## src/rtl/somador_serial_ctrl_if.sv

```systemverilog
// Handshake and operand/result bundle between a requester and the
// bit-serial adder controller.
interface somador_serial_ctrl_if #(
  parameter int N = 8
);
  logic         start;
  logic [N-1:0] A;
  logic [N-1:0] B;
  logic         Cin;
  logic [N-1:0] R;
  logic         Cout;
  logic         V;
  logic         busy;
  logic         done;

  modport master (
    output start, A, B, Cin,
    input  R, Cout, V, busy, done
  );

  modport slave (
    input  start, A, B, Cin,
    output R, Cout, V, busy, done
  );
endinterface

```

## src/rtl/somador_serial_ctrl.sv

```systemverilog
// Bit-serial adder: one full-adder cell walked LSB-first over N cycles,
// with a start/busy/done handshake and registered sum, carry and overflow.
//
// state | meaning
// IDLE  | waiting for start; operands captured on the accepting edge
// SOMA  | one operand bit added per edge, carry held in a flip-flop
// FIM   | result valid, done pulses for this single cycle

module SomadorCompleto (
  input  logic A,
  input  logic B,
  input  logic Cin,
  output logic R,
  output logic Cout
);
  assign R    = A ^ B ^ Cin;
  assign Cout = (A & B) | (Cin & (A ^ B));
endmodule

module somador_serial_ctrl #(
  parameter int N = 8
) (
  input  logic                  clk,
  input  logic                  rst,
  somador_serial_ctrl_if.slave  bus
);
  localparam int CW = (N > 1) ? $clog2(N) : 1;

  typedef enum logic [1:0] {
    IDLE = 2'd0,
    SOMA = 2'd1,
    FIM  = 2'd2
  } state_t;

  state_t         state_q;
  logic [N-1:0]   opa_q;
  logic [N-1:0]   opb_q;
  logic [N-1:0]   acc_q;
  logic [N-1:0]   r_q;
  logic [CW-1:0]  cnt_q;
  logic           carry_q;
  logic           cout_q;
  logic           v_q;
  logic           busy_q;
  logic           done_q;

  logic           sum_bit;
  logic           cell_cout;
  logic [N-1:0]   acc_d;
  logic           last_bit;

  SomadorCompleto u_cell (
    .A    (opa_q[0]),
    .B    (opb_q[0]),
    .Cin  (carry_q),
    .R    (sum_bit),
    .Cout (cell_cout)
  );

  // Sum bits enter at the MSB so that after N shifts bit 0 lands at acc[0].
  assign acc_d    = {sum_bit, acc_q[N-1:1]};
  assign last_bit = (cnt_q == CW'(N - 1));

  always_ff @(posedge clk or posedge rst) begin
    if (rst) begin
      state_q <= IDLE;
      opa_q   <= '0;
      opb_q   <= '0;
      acc_q   <= '0;
      r_q     <= '0;
      cnt_q   <= '0;
      carry_q <= 1'b0;
      cout_q  <= 1'b0;
      v_q     <= 1'b0;
      busy_q  <= 1'b0;
      done_q  <= 1'b0;
    end else begin
      case (state_q)
        IDLE: begin
          done_q <= 1'b0;
          if (bus.start) begin
            opa_q   <= bus.A;
            opb_q   <= bus.B;
            carry_q <= bus.Cin;
            cnt_q   <= '0;
            busy_q  <= 1'b1;
            state_q <= SOMA;
          end else begin
            busy_q  <= 1'b0;
          end
        end
        SOMA: begin
          acc_q   <= acc_d;
          carry_q <= cell_cout;
          opa_q   <= opa_q >> 1;
          opb_q   <= opb_q >> 1;
          cnt_q   <= cnt_q + 1'b1;
          if (last_bit) begin
            // carry_q here is still the carry into the MSB.
            r_q     <= acc_d;
            cout_q  <= cell_cout;
            v_q     <= cell_cout ^ carry_q;
            done_q  <= 1'b1;
            state_q <= FIM;
          end
        end
        FIM: begin
          done_q  <= 1'b0;
          busy_q  <= 1'b0;
          state_q <= IDLE;
        end
        default: begin
          done_q  <= 1'b0;
          busy_q  <= 1'b0;
          state_q <= IDLE;
        end
      endcase
    end
  end

  assign bus.R    = r_q;
  assign bus.Cout = cout_q;
  assign bus.V    = v_q;
  assign bus.busy = busy_q;
  assign bus.done = done_q;
endmodule

```

## src/flat_wrapper.sv

```systemverilog
// flat-port wrapper written by rule: the top's interface ports become plain ports
module somador_serial_ctrl_flat 
#(
  parameter int N = 8
)
  (clk, rst, bus_start, bus_A, bus_B, bus_Cin, bus_R, bus_Cout, bus_V, bus_busy, bus_done);
  somador_serial_ctrl_if #(.N(N)) bus_i ();
  input  logic clk;
  input  logic rst;
  input wire logic [$bits(bus_i.start)-1:0] bus_start;
  input wire logic [$bits(bus_i.A)-1:0] bus_A;
  input wire logic [$bits(bus_i.B)-1:0] bus_B;
  input wire logic [$bits(bus_i.Cin)-1:0] bus_Cin;
  output wire logic [$bits(bus_i.R)-1:0] bus_R;
  output wire logic [$bits(bus_i.Cout)-1:0] bus_Cout;
  output wire logic [$bits(bus_i.V)-1:0] bus_V;
  output wire logic [$bits(bus_i.busy)-1:0] bus_busy;
  output wire logic [$bits(bus_i.done)-1:0] bus_done;
  assign bus_i.start = bus_start;
  assign bus_i.A = bus_A;
  assign bus_i.B = bus_B;
  assign bus_i.Cin = bus_Cin;
  assign bus_R = bus_i.R;
  assign bus_Cout = bus_i.Cout;
  assign bus_V = bus_i.V;
  assign bus_busy = bus_i.busy;
  assign bus_done = bus_i.done;
  somador_serial_ctrl #(.N(N)) u_core (.clk(clk), .rst(rst), .bus(bus_i));
endmodule
```

## config.mk

```make
export PLATFORM = ihp-sg13g2
export DESIGN_NAME = somador_serial_ctrl_flat
export DESIGN_NICKNAME = d
export VERILOG_FILES = /design/src/rtl/somador_serial_ctrl_if.sv /design/src/rtl/somador_serial_ctrl.sv /design/src/flat_wrapper.sv
export SDC_FILE = /design/constraint.sdc
export NUM_CORES = 1
export LEC_CHECK = 0
export BUFFER_PORTS_ARGS = -buffer_cell sg13g2_buf_2
export CORE_UTILIZATION = 35
export DETAILED_ROUTE_END_ITERATION = 8
export GPL_ROUTABILITY_DRIVEN = 0
export GPL_TIMING_DRIVEN = 1
export MAX_ROUTING_LAYER = Metal4
export SYNTH_ARGS = -nofsm -noshare
export SYNTH_HDL_FRONTEND = slang
export SYNTH_HIERARCHICAL = 1
export SYNTH_SLANG_ARGS = --single-unit
```

## constraint.sdc

```tcl
create_clock -name clk -period 1.3 [get_ports clk]
set_input_delay 0.26 -clock clk [delete_from_list [all_inputs] [get_ports clk]]
set_output_delay 0.26 -clock clk [all_outputs]
set_load 0.03 [all_outputs]
```

==> results of run 1 <==
## cell usage after synthesis, drive strengths merged, types with 2 or more instances
cell / count
nor2: 6
inv: 6
nand2: 3
a22oi: 17
o21ai: 38
or2: 2
mux2: 18
a21oi: 5
xnor2: 2
nor2b: 17
buf: 14
dfrbpq: 41
## power by group
part / internal, mW / switching (mW)
clock: 0.270 / 0.294
sequential: 2.40 / 0.206
combinational: 0.531 / 0.549
total: 3.20 / 1.05
## per-layer routing
metal	routed length, µm	track usage [%]
Metal2	2900	11.0
Metal3	2380	7.27
Metal4	90	0
Metal5	0	-
## worst reg2reg max path: stages, from the launching register on
cell and delay (ns):
dfrbpq_1 0.26, buf_1 0.19, buf_1 0.14, buf_1 0.18, o21ai_1 0.10, o21ai_1 0.04
## worst max-delay path by stage
stage,start,endpoint,slack [ns]
2_1_floorplan,rst,u_core/acc_q[1]$_DFFE_PP0P_,0.12
3_5_place_dp,u_core/cnt_q[0]$_DFFE_PP0P_,u_core/bus.R[2]$_DFFE_PP0P_,0.29
6_report,u_core/state_q[1]$_DFFE_PP0P_,u_core/opa_q[2]$_DFFE_PP0P_,0.27
5_1_grt,u_core/state_q[1]$_DFFE_PP0P_,u_core/opa_q[4]$_DFFE_PP0P_,0.19
3_3_place_gp,u_core/state_q[1]$_DFFE_PP0P_,u_core/opa_q[3]$_DFFE_PP0P_,0.30
4_1_cts,u_core/state_q[1]$_DFFE_PP0P_,u_core/opa_q[4]$_DFFE_PP0P_,0.27
## registers in the layout, indices dropped and copies added (netlist names)
name / cells
u_core/bus.busy: 1
u_core/opa_q: 8
u_core/bus.R: 8
u_core/bus.done: 1
u_core/state_q: 2
u_core/acc_q: 7
u_core/carry_q: 1
u_core/bus.Cout: 1
u_core/opb_q: 8
u_core/bus.V: 1
u_core/cnt_q: 3
## cell type report
type	count	area, µm²
Inverter	6	32.7
Clock inverter	7	38.1
Fill cell	569	5340
Clock buffer	9	131
Timing Repair Buffer	54	533
Sequential cell	41	2010
Multi-Input combinational cell	111	1210
## cell families after synthesis
kind of cell | share of synthesized area (%)
AO/OA/AOI/OAI | 16.9
XOR/XNOR | 1.28
buffers and inverters | 5.48
flip-flops | 58.9
multiplexers | 9.58
AND/OR/NAND/NOR | 7.88
==> impl_metrics.csv, run 1 <==
group,metric,value,unit
critical_path,critical_path.top_delay_family,"buffers and inverters",
logic_synthesis,synth_seq_cells,41,
min_path,hp-start,"bus_A[7]",
critical_path,critPathSlowestCell,"dfrbpq_1",
critical_path,crit_chain,"buf_1, buf_1, buf_1, o21ai_1, o21ai_1",
finish,mostFrequentLayoutCells,"dfrbpq_1, o21ai_1, buf_2",
placement,numPortBuffers,31,
critical_path,criticalPathCategory,"reg2reg",
pwr,p_total,4.25,mW
finish,stdcell_area,0.00396,mm²
clock_tree,cts_sinks,41,
routing,drcViolationCount,0,
timing,worst_slew_pin_slew,0.225,ns
clock_tree,cts_htree_levels,3,
outcome,status,"completed",
finish,stdcell_count,228,
clock_tree,clk_pin_slew_worst_paths,0.04,ns
logic_synthesis,synth_area,0.00341,mm²
timing,slew_viol_final,0,
logic_synthesis,netlist_instances,172,
critical_path,reg2reg_to,"u_core/opa_q[2]$_DFFE_PP0P_",
pwr,power_density,1070,mW/mm²
min_path,hold_path.class,"in2reg",
die,fp.dieH,134,µm
critical_path,cp.buffers_inverters,3,
placement,dpl-instance-area,0.00379,mm²
placement,pre_cts_slack,0.286,ns
critical_path,slowest_delay,0.26,ns
placement,dp.cells,212,
routing,firstDrtPassIters,4,
logic_synthesis,synthFlopType,"dfrbpq_1",
timing,finalCritPeriodShare,79.6,%
global_routing,grt_max_degree,9,
global_routing,grt-ovfl-total,0,
die,start_util,36.7,%
routing,drtIter0Drc,53,
timing,setup-violations-final,0,
logic_synthesis,synth_fp_nets,192,
routing,wire_per_inst,23.5,µm
logic_synthesis,ys_seq_area_share,58.9,%
timing,tns,0,ns
timing,clock.fmax,967,MHz
logic_synthesis,synth_top_area_share,58.9,%
flow_run,maxCapViolations,0,
global_routing,grt_usage,6.21,%
timing,finalHoldViolCount,0,
timing,drv_fanout,0,
finish,area_growth,16.1,%
clock_tree,clk_latency,0.23,ns
placement,dp_hpwl,3990,µm
logic_synthesis,synth_area_per_cell,19.8,µm²
critical_path,cp.arrival,1.13,ns
critical_path,critPathCaptureType,"flip-flop",
clock_tree,cts_buffers,9,
routing,drtAntennaViolNets,0,
clock_tree,tritoncts,"built",
timing,finalHoldWorstSlack,0.252,ns
finish,n_antenna_cell,0,
min_path,min_to,"u_core/opa_q[7]$_DFFE_PP0P_",
die,fp.dieArea,0.0179,mm²
timing,finalCriticalPeriod,1.03,ns
critical_path,path_depth,5,
timing,setup_slack,0.265,ns
finish,drive_gt1_share,21.9,%
timing,relSlewSlack,91.0,%
timing,clock_skew,0.00309,ns
pwr,ir_worst_vdd,6590,µV
routing,dr_total_vias,1385,
logic_synthesis,synth_area_leader_cell,"dfrbpq_1",
timing,rsz0062_at_grt,"false",
global_routing,grt_pass1_vias,1448,
clock_tree,ctsHoldBuffers,0,
routing,drt_wl_total,5370,µm
clock_tree,cts_resized,0,
logic_synthesis,yosysWarnings,5,
die,die_w,134,µm
critical_path,reg2regPathDepth,5,
global_routing,grt_pass1_wl,8760,µm
finish,utilization,42.6,%
routing,vias_per_cell,6.07,
min_path,hold_depth,3,
die,core_area,0.00930,mm²
clock_tree,clk_path_buf_depth,2,
die,row_count,25,
critical_path,crit_top_cell,"buf_1",
critical_path,startpoint_type,"flip-flop",
finish,final_common_cell,"dfrbpq_1",
critical_path,r2r_setup_slack,0.27,ns
critical_path,worstPathRequired,1.40,ns
critical_path,crit_path_max_fanout,8,
logic_synthesis,ys_types,19,
global_routing,antenna_found_initial,0,
finish,nets,243,
clock_tree,cts-root-buf,"buf_4",
pwr,leakagePower,355,nW
logic_synthesis,yosys-top-cells-area,"dfrbpq_1, o21ai_1, mux2_1, a22oi_1, nor2b_1",
critical_path,rr_startpoint,"u_core/state_q[1]$_DFFE_PP0P_",
die,io_pins,32,
clock_tree,cts_setup_buffers,0,
die,tap_cells,0,
Power figures use the tool's default switching activity.
==> inputs of run 2 (changes only) <==
--- a/config.mk
+++ b/config.mk
@@ -5,6 +5,7 @@
 export SDC_FILE = /design/constraint.sdc
 export NUM_CORES = 1
 export LEC_CHECK = 0
+export ABC_AREA = 1
 export BUFFER_PORTS_ARGS = -buffer_cell sg13g2_buf_2
 export CORE_UTILIZATION = 35
 export DETAILED_ROUTE_END_ITERATION = 8
==> constraint.sdc (replaced) <==
create_clock -name clk -period 1 [get_ports clk]
set_input_delay 0.2 -clock clk [delete_from_list [all_inputs] [get_ports clk]]
set_output_delay 0.2 -clock clk [all_outputs]
set_load 0.03 [all_outputs]
==> run 2 against run 1 <==
Net effect: global-route usage increased by 0.78 points; final area is 5.8% higher; clock skew grew 0.0015 ns; die area is 4.2% higher; register-to-register slack lost 0.19 ns; first-iteration DRC count is 66% higher; sequential share of layout area fell by 2.8 points; maximum frequency is 12% higher; critical path type unchanged; critical endpoint is now u_core/opb_q[4]$_DFFE_PP0P_; largest cell class unchanged; highest routed layer unchanged.
==> impl_metrics.csv, run 2 <==
group,metric,value,unit
outcome,status,"completed",
logic_synthesis,ys_types,20,
timing,rsz0062_at_grt,"false",
finish,nets,309,
clock_tree,cts_htree_levels,3,
finish,n_antenna_cell,0,
critical_path,endpoint,"u_core/opb_q[4]$_DFFE_PP0P_",
critical_path,crit_path_max_fanout,8,
critical_path,crit_chain,"inv_8, a21oi_2, buf_4, nand2_1, nand2_2",
clock_tree,cts_resized,0,
global_routing,gr-usage-metal4,0,%
global_routing,grt-ovfl-total,0,
critical_path,cp.arrival,1.04,ns
critical_path,rr_startpoint,"u_core/state_q[0]$_DFFE_PP0P_",
placement,numPortBuffers,31,
logic_synthesis,synthFlopType,"dfrbpq_1",
die,start_util,36.4,%
routing,drt_wl_total,6010,µm
placement,dp.cells,278,
critical_path,criticalPathCategory,"reg2reg",
flow_run,maxCapViolations,0,
critical_path,slowest_delay,0.29,ns
timing,tns,0,ns
logic_synthesis,netlist_instances,228,
clock_tree,ctsHoldBuffers,0,
logic_synthesis,synth_seq_cells,41,
clock_tree,cts_sinks,41,
timing,finalHoldWorstSlack,0.134,ns
logic_synthesis,synth_area,0.00361,mm²
finish,area_growth,16.1,%
min_path,hp-start,"bus_A[7]",
critical_path,reg2reg_to,"u_core/opb_q[4]$_DFFE_PP0P_",
timing,worst_slew_pin_slew,0.228,ns
global_routing,metal2_usage,12.9,%
logic_synthesis,synth_area_leader_cell,"dfrbpq_1",
placement,dp_hpwl,4630,µm
logic_synthesis,synth_fp_nets,248,
routing,drtIter0Drc,88,
critical_path,path_depth,5,
pwr,ir_worst_vdd,5010,µV
placement,pre_cts_slack,0.103,ns
logic_synthesis,yosysWarnings,5,
pwr,leakagePower,371,nW
critical_path,crit_start,"u_core/state_q[0]$_DFFE_PP0P_",
logic_synthesis,ys_top_cells_by_count,"nand2_1, dfrbpq_1, nand3_1",
finish,final_common_cell,"nand2_1",
critical_path,critPathSlowestCell,"dfrbpq_1",
finish,fillCellCount,641,
timing,setup-violations-final,0,
timing,relSlewSlack,90.9,%
logic_synthesis,yosys-top-cells-area,"dfrbpq_1, nand2_1, nand3_1, nand2_2, mux2_1",
global_routing,grt_pass1_vias,1713,
routing,drtAntennaViolNets,0,
timing,clock.fmax,1080,MHz
logic_synthesis,yosysMostFrequentCell,"nand2_1",
die,row_count,26,
min_path,hold_path.class,"in2reg",
global_routing,grt_usage,7.00,%
timing,slew_viol_final,0,
timing,setup_slack,0.0783,ns
global_routing,grt_pass1_wl,10200,µm
critical_path,cp.buffers_inverters,2,
timing,finalCriticalPeriod,0.922,ns
routing,dr_total_vias,1556,
die,fp.dieH,136,µm
critical_path,reg2regPathDepth,5,
routing,drcViolationCount,0,
finish,utilization,42.3,%
routing,wire_per_inst,20.5,µm
critical_path,critPathCaptureType,"flip-flop",
die,core_area,0.00991,mm²
clock_tree,clk_latency,0.23,ns
die,io_pins,32,
clock_tree,tritoncts,"built",
routing,firstDrtPassIters,4,
clock_tree,clk_path_buf_depth,2,
finish,stdcell_count,294,
critical_path,worstPathRequired,1.12,ns
timing,clock_skew,0.00460,ns
critical_path,r2r_setup_slack,0.08,ns
logic_synthesis,ys_seq_area_share,55.7,%
critical_path,critical_path.top_delay_family,"flip-flops",
logic_synthesis,synth_top_area_share,55.7,%
global_routing,antenna_found_initial,0,
global_routing,grt_max_degree,9,
clock_tree,clk_pin_slew_worst_paths,0.05,ns
finish,mostFrequentLayoutCells,"nand2_1, dfrbpq_1, buf_2",
timing,finalHoldViolCount,0,
die,die_w,136,µm
routing,vias_per_cell,5.29,
timing,finalCritPeriodShare,92.2,%
global_routing,gr-max-usage-layer,"Metal2",
timing,drv_fanout,0,
die,fp.dieArea,0.0186,mm²
logic_synthesis,synth_area_per_cell,15.8,µm²
clock_tree,cts_buffers,9,
global_routing,gr-usage-metal3,7.84,%
critical_path,startpoint_type,"flip-flop",
clock_tree,cts_setup_buffers,0,
finish,drive_gt1_share,23.8,%
clock_tree,cts-root-buf,"buf_4",
die,tap_cells,0,
pwr,power_density,1450,mW/mm²
run 2: cell count changes after synthesis, sizes merged, moves of 6 or more:
cell,change
inv,+9
buf,-6
mux2,-13
nand3,+18
nand2,+117
a22oi,-17
o21ai,-31
nor2b,-17
run 2: layout make-up:
class	count	area, µm²	share of cell area [%]
clock buffers	9	131	3.12
clock inverters	7	38.1	0.910
repair buffers	58	526	12.6
inverters	15	99.8	2.38
multi-input cells	164	1380	33.0
flip-flops and latches	41	2010	48.0
run 2: power breakdown:
group	total, mW	switching, mW	internal [mW]
clock	0.753	0.402	0.352
combinational	1.83	1.08	0.746
sequential	3.47	0.271	3.20
total	6.05	1.76	4.29
run 2: cells by family after synthesis:
kind of cell              Yosys count  share of synthesized area, %
and+or+nand+nor                   146                          32.0
DFF                                41                          55.7
buffers and inverters              23                          6.04
AOI/OAI and AO/OA                  11                          2.92
muxes                               5                          2.52
xor gates and xnor gates            2                         0.805
run 2: worst min path at each step:
| stage | endpoint | slack, ns | depth (start not counted) |
|---|---|---|---|
| floorplan | u_core/opa_q[7]$_DFFE_PP0P_ | 0.27 | 2 |
| global placement | u_core/bus.R[6]$_DFFE_PP0P_ | 0.28 | 2 |
| finish | u_core/opa_q[7]$_DFFE_PP0P_ | 0.13 | 3 |
| CTS | u_core/opa_q[7]$_DFFE_PP0P_ | 0.12 | 3 |
| global route | u_core/opb_q[7]$_DFFE_PP0P_ | 0.12 | 3 |
| detailed placement | u_core/bus.V$_DFFE_PP0P_ | 0.28 | 2 |
run 2: metal layers:
layer,vias up,routed length (µm)
Metal3,18,2610
Metal2,665,3360
Metal1,873,-
Metal4,0,39
Metal5,-,0
run 2: stage by stage:
| step | instance area, µm² | total power, mW |
|---|---|---|
| floorplan | 3610 | 4.81 |
| global placement | 4010 | 5.32 |
| detailed placement | 4010 | 5.35 |
| CTS | 4180 | 6.11 |
| global route | 4190 | 6.48 |
| finish | 4190 | 6.05 |
run 2: worst register-to-register path, stage delays in order, from the launching register on:
cell and delay (ns):
dfrbpq_1 0.29, inv_8 0.05, a21oi_2 0.17, buf_4 0.18, nand2_1 0.08, nand2_2 0.04
==> inputs of run 3 (changes only) <==
--- a/config.mk
+++ b/config.mk
@@ -14,5 +14,4 @@
 export MAX_ROUTING_LAYER = Metal4
 export SYNTH_ARGS = -nofsm -noshare
 export SYNTH_HDL_FRONTEND = slang
-export SYNTH_HIERARCHICAL = 1
 export SYNTH_SLANG_ARGS = --single-unit
==> run 3 against run 2 <==
Net effect: via count is 8.8% lower; first-iteration DRC count is 39% lower; utilization is 0.51 points higher; synthesized area is 9.5% lower; synthesized cell count is 14% lower; critical path type unchanged; sequential power hardly changed; largest power group unchanged; final area is 7.3% lower; non-clock buffer count is 2 lower; clock-buffer cell count stayed put; global-route usage is 0.43 points lower; critical endpoint is now u_core.carry_q$_DFFE_PP0P_.
==> impl_metrics.csv, run 3 <==
group,metric,value,unit
clock_tree,clk_pin_slew_worst_paths,0.05,ns
global_routing,grt_max_degree,9,
routing,drcViolationCount,0,
critical_path,worstPathRequired,1.12,ns
die,tap_cells,0,
die,row_count,25,
routing,vias_per_cell,5.44,
die,start_util,36.0,%
min_path,hold_path.class,"in2reg",
finish,n_antenna_cell,0,
critical_path,cp.buffers_inverters,3,
clock_tree,cts_buffers,9,
critical_path,criticalPathCategory,"reg2reg",
pwr,power_frac_comb,27.7,%
routing,drtAntennaViolNets,0,
timing,worst_slew_pin_slew,0.223,ns
timing,finalCritPeriodShare,90.5,%
die,die_w,132,µm
routing,wire_per_inst,20.9,µm
pwr,switching_power,1.63,mW
clock_tree,clk_latency,0.23,ns
critical_path,crit_chain,"inv_2, nor2_2, buf_1, buf_2, nor3_1, a21oi_1, nand2_1",
clock_tree,cts_sinks,41,
logic_synthesis,yosysMostFrequentCell,"nand2_1",
timing,setup-violations-final,0,
critical_path,critical_path.top_delay_family,"buffers and inverters",
logic_synthesis,ys_types,18,
critical_path,slowest_delay,0.23,ns
outcome,status,"completed",
routing,drtIter0Drc,54,
finish,mostFrequentLayoutCells,"nand2_1, dfrbpq_1, buf_2",
pwr,clock_power_share,12.6,%
routing,dr_total_vias,1419,
logic_synthesis,synth_area_leader_cell,"dfrbpq_1",
logic_synthesis,synth_top_area_share,61.5,%
critical_path,crit_path_max_fanout,7,
finish,area_growth,18.8,%
pwr,sequentialPowerShare,59.6,%
placement,dp_hpwl,4130,µm
min_path,hold_depth,3,
logic_synthesis,synth_seq_cells,41,
global_routing,grt_usage,6.56,%
routing,firstDrtPassIters,4,
die,fp.dieArea,0.0173,mm²
routing,drt_wl_total,5470,µm
die,io_pins,32,
logic_synthesis,yosys-top-cells-area,"dfrbpq_1, nand2_1, o21ai_1, a21oi_1, nor2_1",
timing,drv_fanout,0,
global_routing,antenna_found_initial,0,
clock_tree,tritoncts,"built",
timing,slew_viol_final,0,
timing,clock_skew,0.00292,ns
logic_synthesis,yosysWarnings,1,
logic_synthesis,ys_top_cells_by_count,"nand2_1, dfrbpq_1, o21ai_1",
logic_synthesis,synthFlopType,"dfrbpq_1",
critical_path,critPathCaptureType,"flip-flop",
global_routing,grt-ovfl-total,0,
placement,numPortBuffers,31,
pwr,p_total,5.87,mW
logic_synthesis,ys_seq_area_share,61.5,%
pwr,power.internal,4.24,mW
clock_tree,cts_htree_levels,3,
critical_path,reg2regPathDepth,7,
timing,clock.fmax,1110,MHz
clock_tree,clk_path_buf_depth,2,
global_routing,grt_pass1_vias,1519,
critical_path,critPathSlowestCell,"dfrbpq_1",
timing,finalCriticalPeriod,0.905,ns
logic_synthesis,netlist_instances,197,
pwr,leakagePower,340,nW
pwr,netSwitchingFraction,27.7,%
flow_run,maxCapViolations,0,
finish,final_common_cell,"nand2_1",
die,core_area,0.00907,mm²
finish,utilization,42.8,%
timing,relSlewSlack,91.1,%
logic_synthesis,synth_fp_nets,217,
pwr,ir_worst_vdd,9930,µV
finish,drive_gt1_share,22.6,%
timing,finalHoldViolCount,0,
pwr,power_density,1510,mW/mm²
critical_path,cp.arrival,1.03,ns
critical_path,startpoint_type,"flip-flop",
global_routing,grt_pass1_wl,8770,µm
critical_path,path_depth,7,
die,fp.dieH,132,µm
logic_synthesis,synth_area_per_cell,16.6,µm²
finish,nets,276,
clock_tree,cts-root-buf,"buf_4",
logic_synthesis,synth_area,0.00326,mm²
run 3: logic make-up after synthesis:
group / share of synthesized area, %
simple gates: 17.8
compound gates: 14.2
flops: 61.5
buf+inv: 6.06
xor+xnor: 0.445
run 3: worst paths after layout:
check / to / start / slack (ns)
min: u_core.opb_q[7]$_DFFE_PP0P_ / bus_B[7] / 0.16
min in group asynchronous: u_core.carry_q$_DFFE_PP0P_ / rst / 0.23
min reg2reg: u_core.bus.R[6]$_DFFE_PP0P_ / u_core.bus.R[6]$_DFFE_PP0P_ / 0.29
max in group asynchronous: u_core.cnt_q[0]$_DFFE_PP0P_ / rst / 0.48
max: u_core.carry_q$_DFFE_PP0P_ / u_core.state_q[0]$_DFFE_PP0P_ / 0.1
max reg2reg: u_core.carry_q$_DFFE_PP0P_ / u_core.state_q[0]$_DFFE_PP0P_ / 0.1
run 3: final cells by class:
class | instances | area (µm²)
clock buffers | 9 | 131
clock inverters | 7 | 38.1
fillers | 578 | 5190
inverters | 19 | 109
multi-input cells | 129 | 1070
flip-flops and latches | 41 | 2010
repair buffers | 56 | 528
run 3: worst reg2reg max path: cells and delay by family, from the launching register on:
kind / cells / stage delay, ns
AND/OR/NAND/NOR: 3 / 0.16
AO/OA/AOI/OAI: 1 / 0.07
buffers and inverters: 3 / 0.33
flip-flops: 1 / 0.23
run 3: per-stage QoR:
| step | hold WS [ns] | cells | setup slack (ns) | area [µm²] | TNS [ns] |
|---|---|---|---|---|---|
| 2_1_floorplan | 0.268 | 197 | 0.161 | 3270 | 0 |
| 3_3_place_gp | 0.278 | 244 | 0.0425 | 3680 | 0 |
| 3_5_place_dp | 0.280 | 244 | 0.0365 | 3680 | 0 |
| 4_1_cts | 0.156 | 260 | 0.0356 | 3850 | 0 |
| 5_1_grt | 0.141 | 261 | -0.00611 | 3880 | -0.00624 |
| 6_report | 0.163 | 261 | 0.0955 | 3880 | 0 |
run 3: per-layer routing:
metal | global-route usage, % | vias up | share of wire [%] | wire length [µm]
Metal1 | - | 788 | - | -
Metal2 | 11.8 | 621 | 52 | 2840
Metal3 | 7.56 | 10 | 47 | 2570
Metal4 | 0 | 0 | 1.0 | 55
Metal5 | - | - | 0 | 0
run 3: timing repair:
action / 4_1_cts / 5_1_grt
setup buffers: 0 / 1
hold endpoints to repair: 0 / 0
resized for setup: 0 / 5
hold buffers: 0 / 0
setup endpoints to repair: 0 / 21
run 3: power groups by stage:
stage,sequential [mW],combinational [mW],clock [mW]
2_1_floorplan,3.67,0.943,0
3_5_place_dp,3.53,1.61,0
4_1_cts,3.50,1.62,0.761
3_3_place_gp,3.51,1.59,0
5_1_grt,3.55,1.85,0.826
6_report,3.50,1.63,0.742
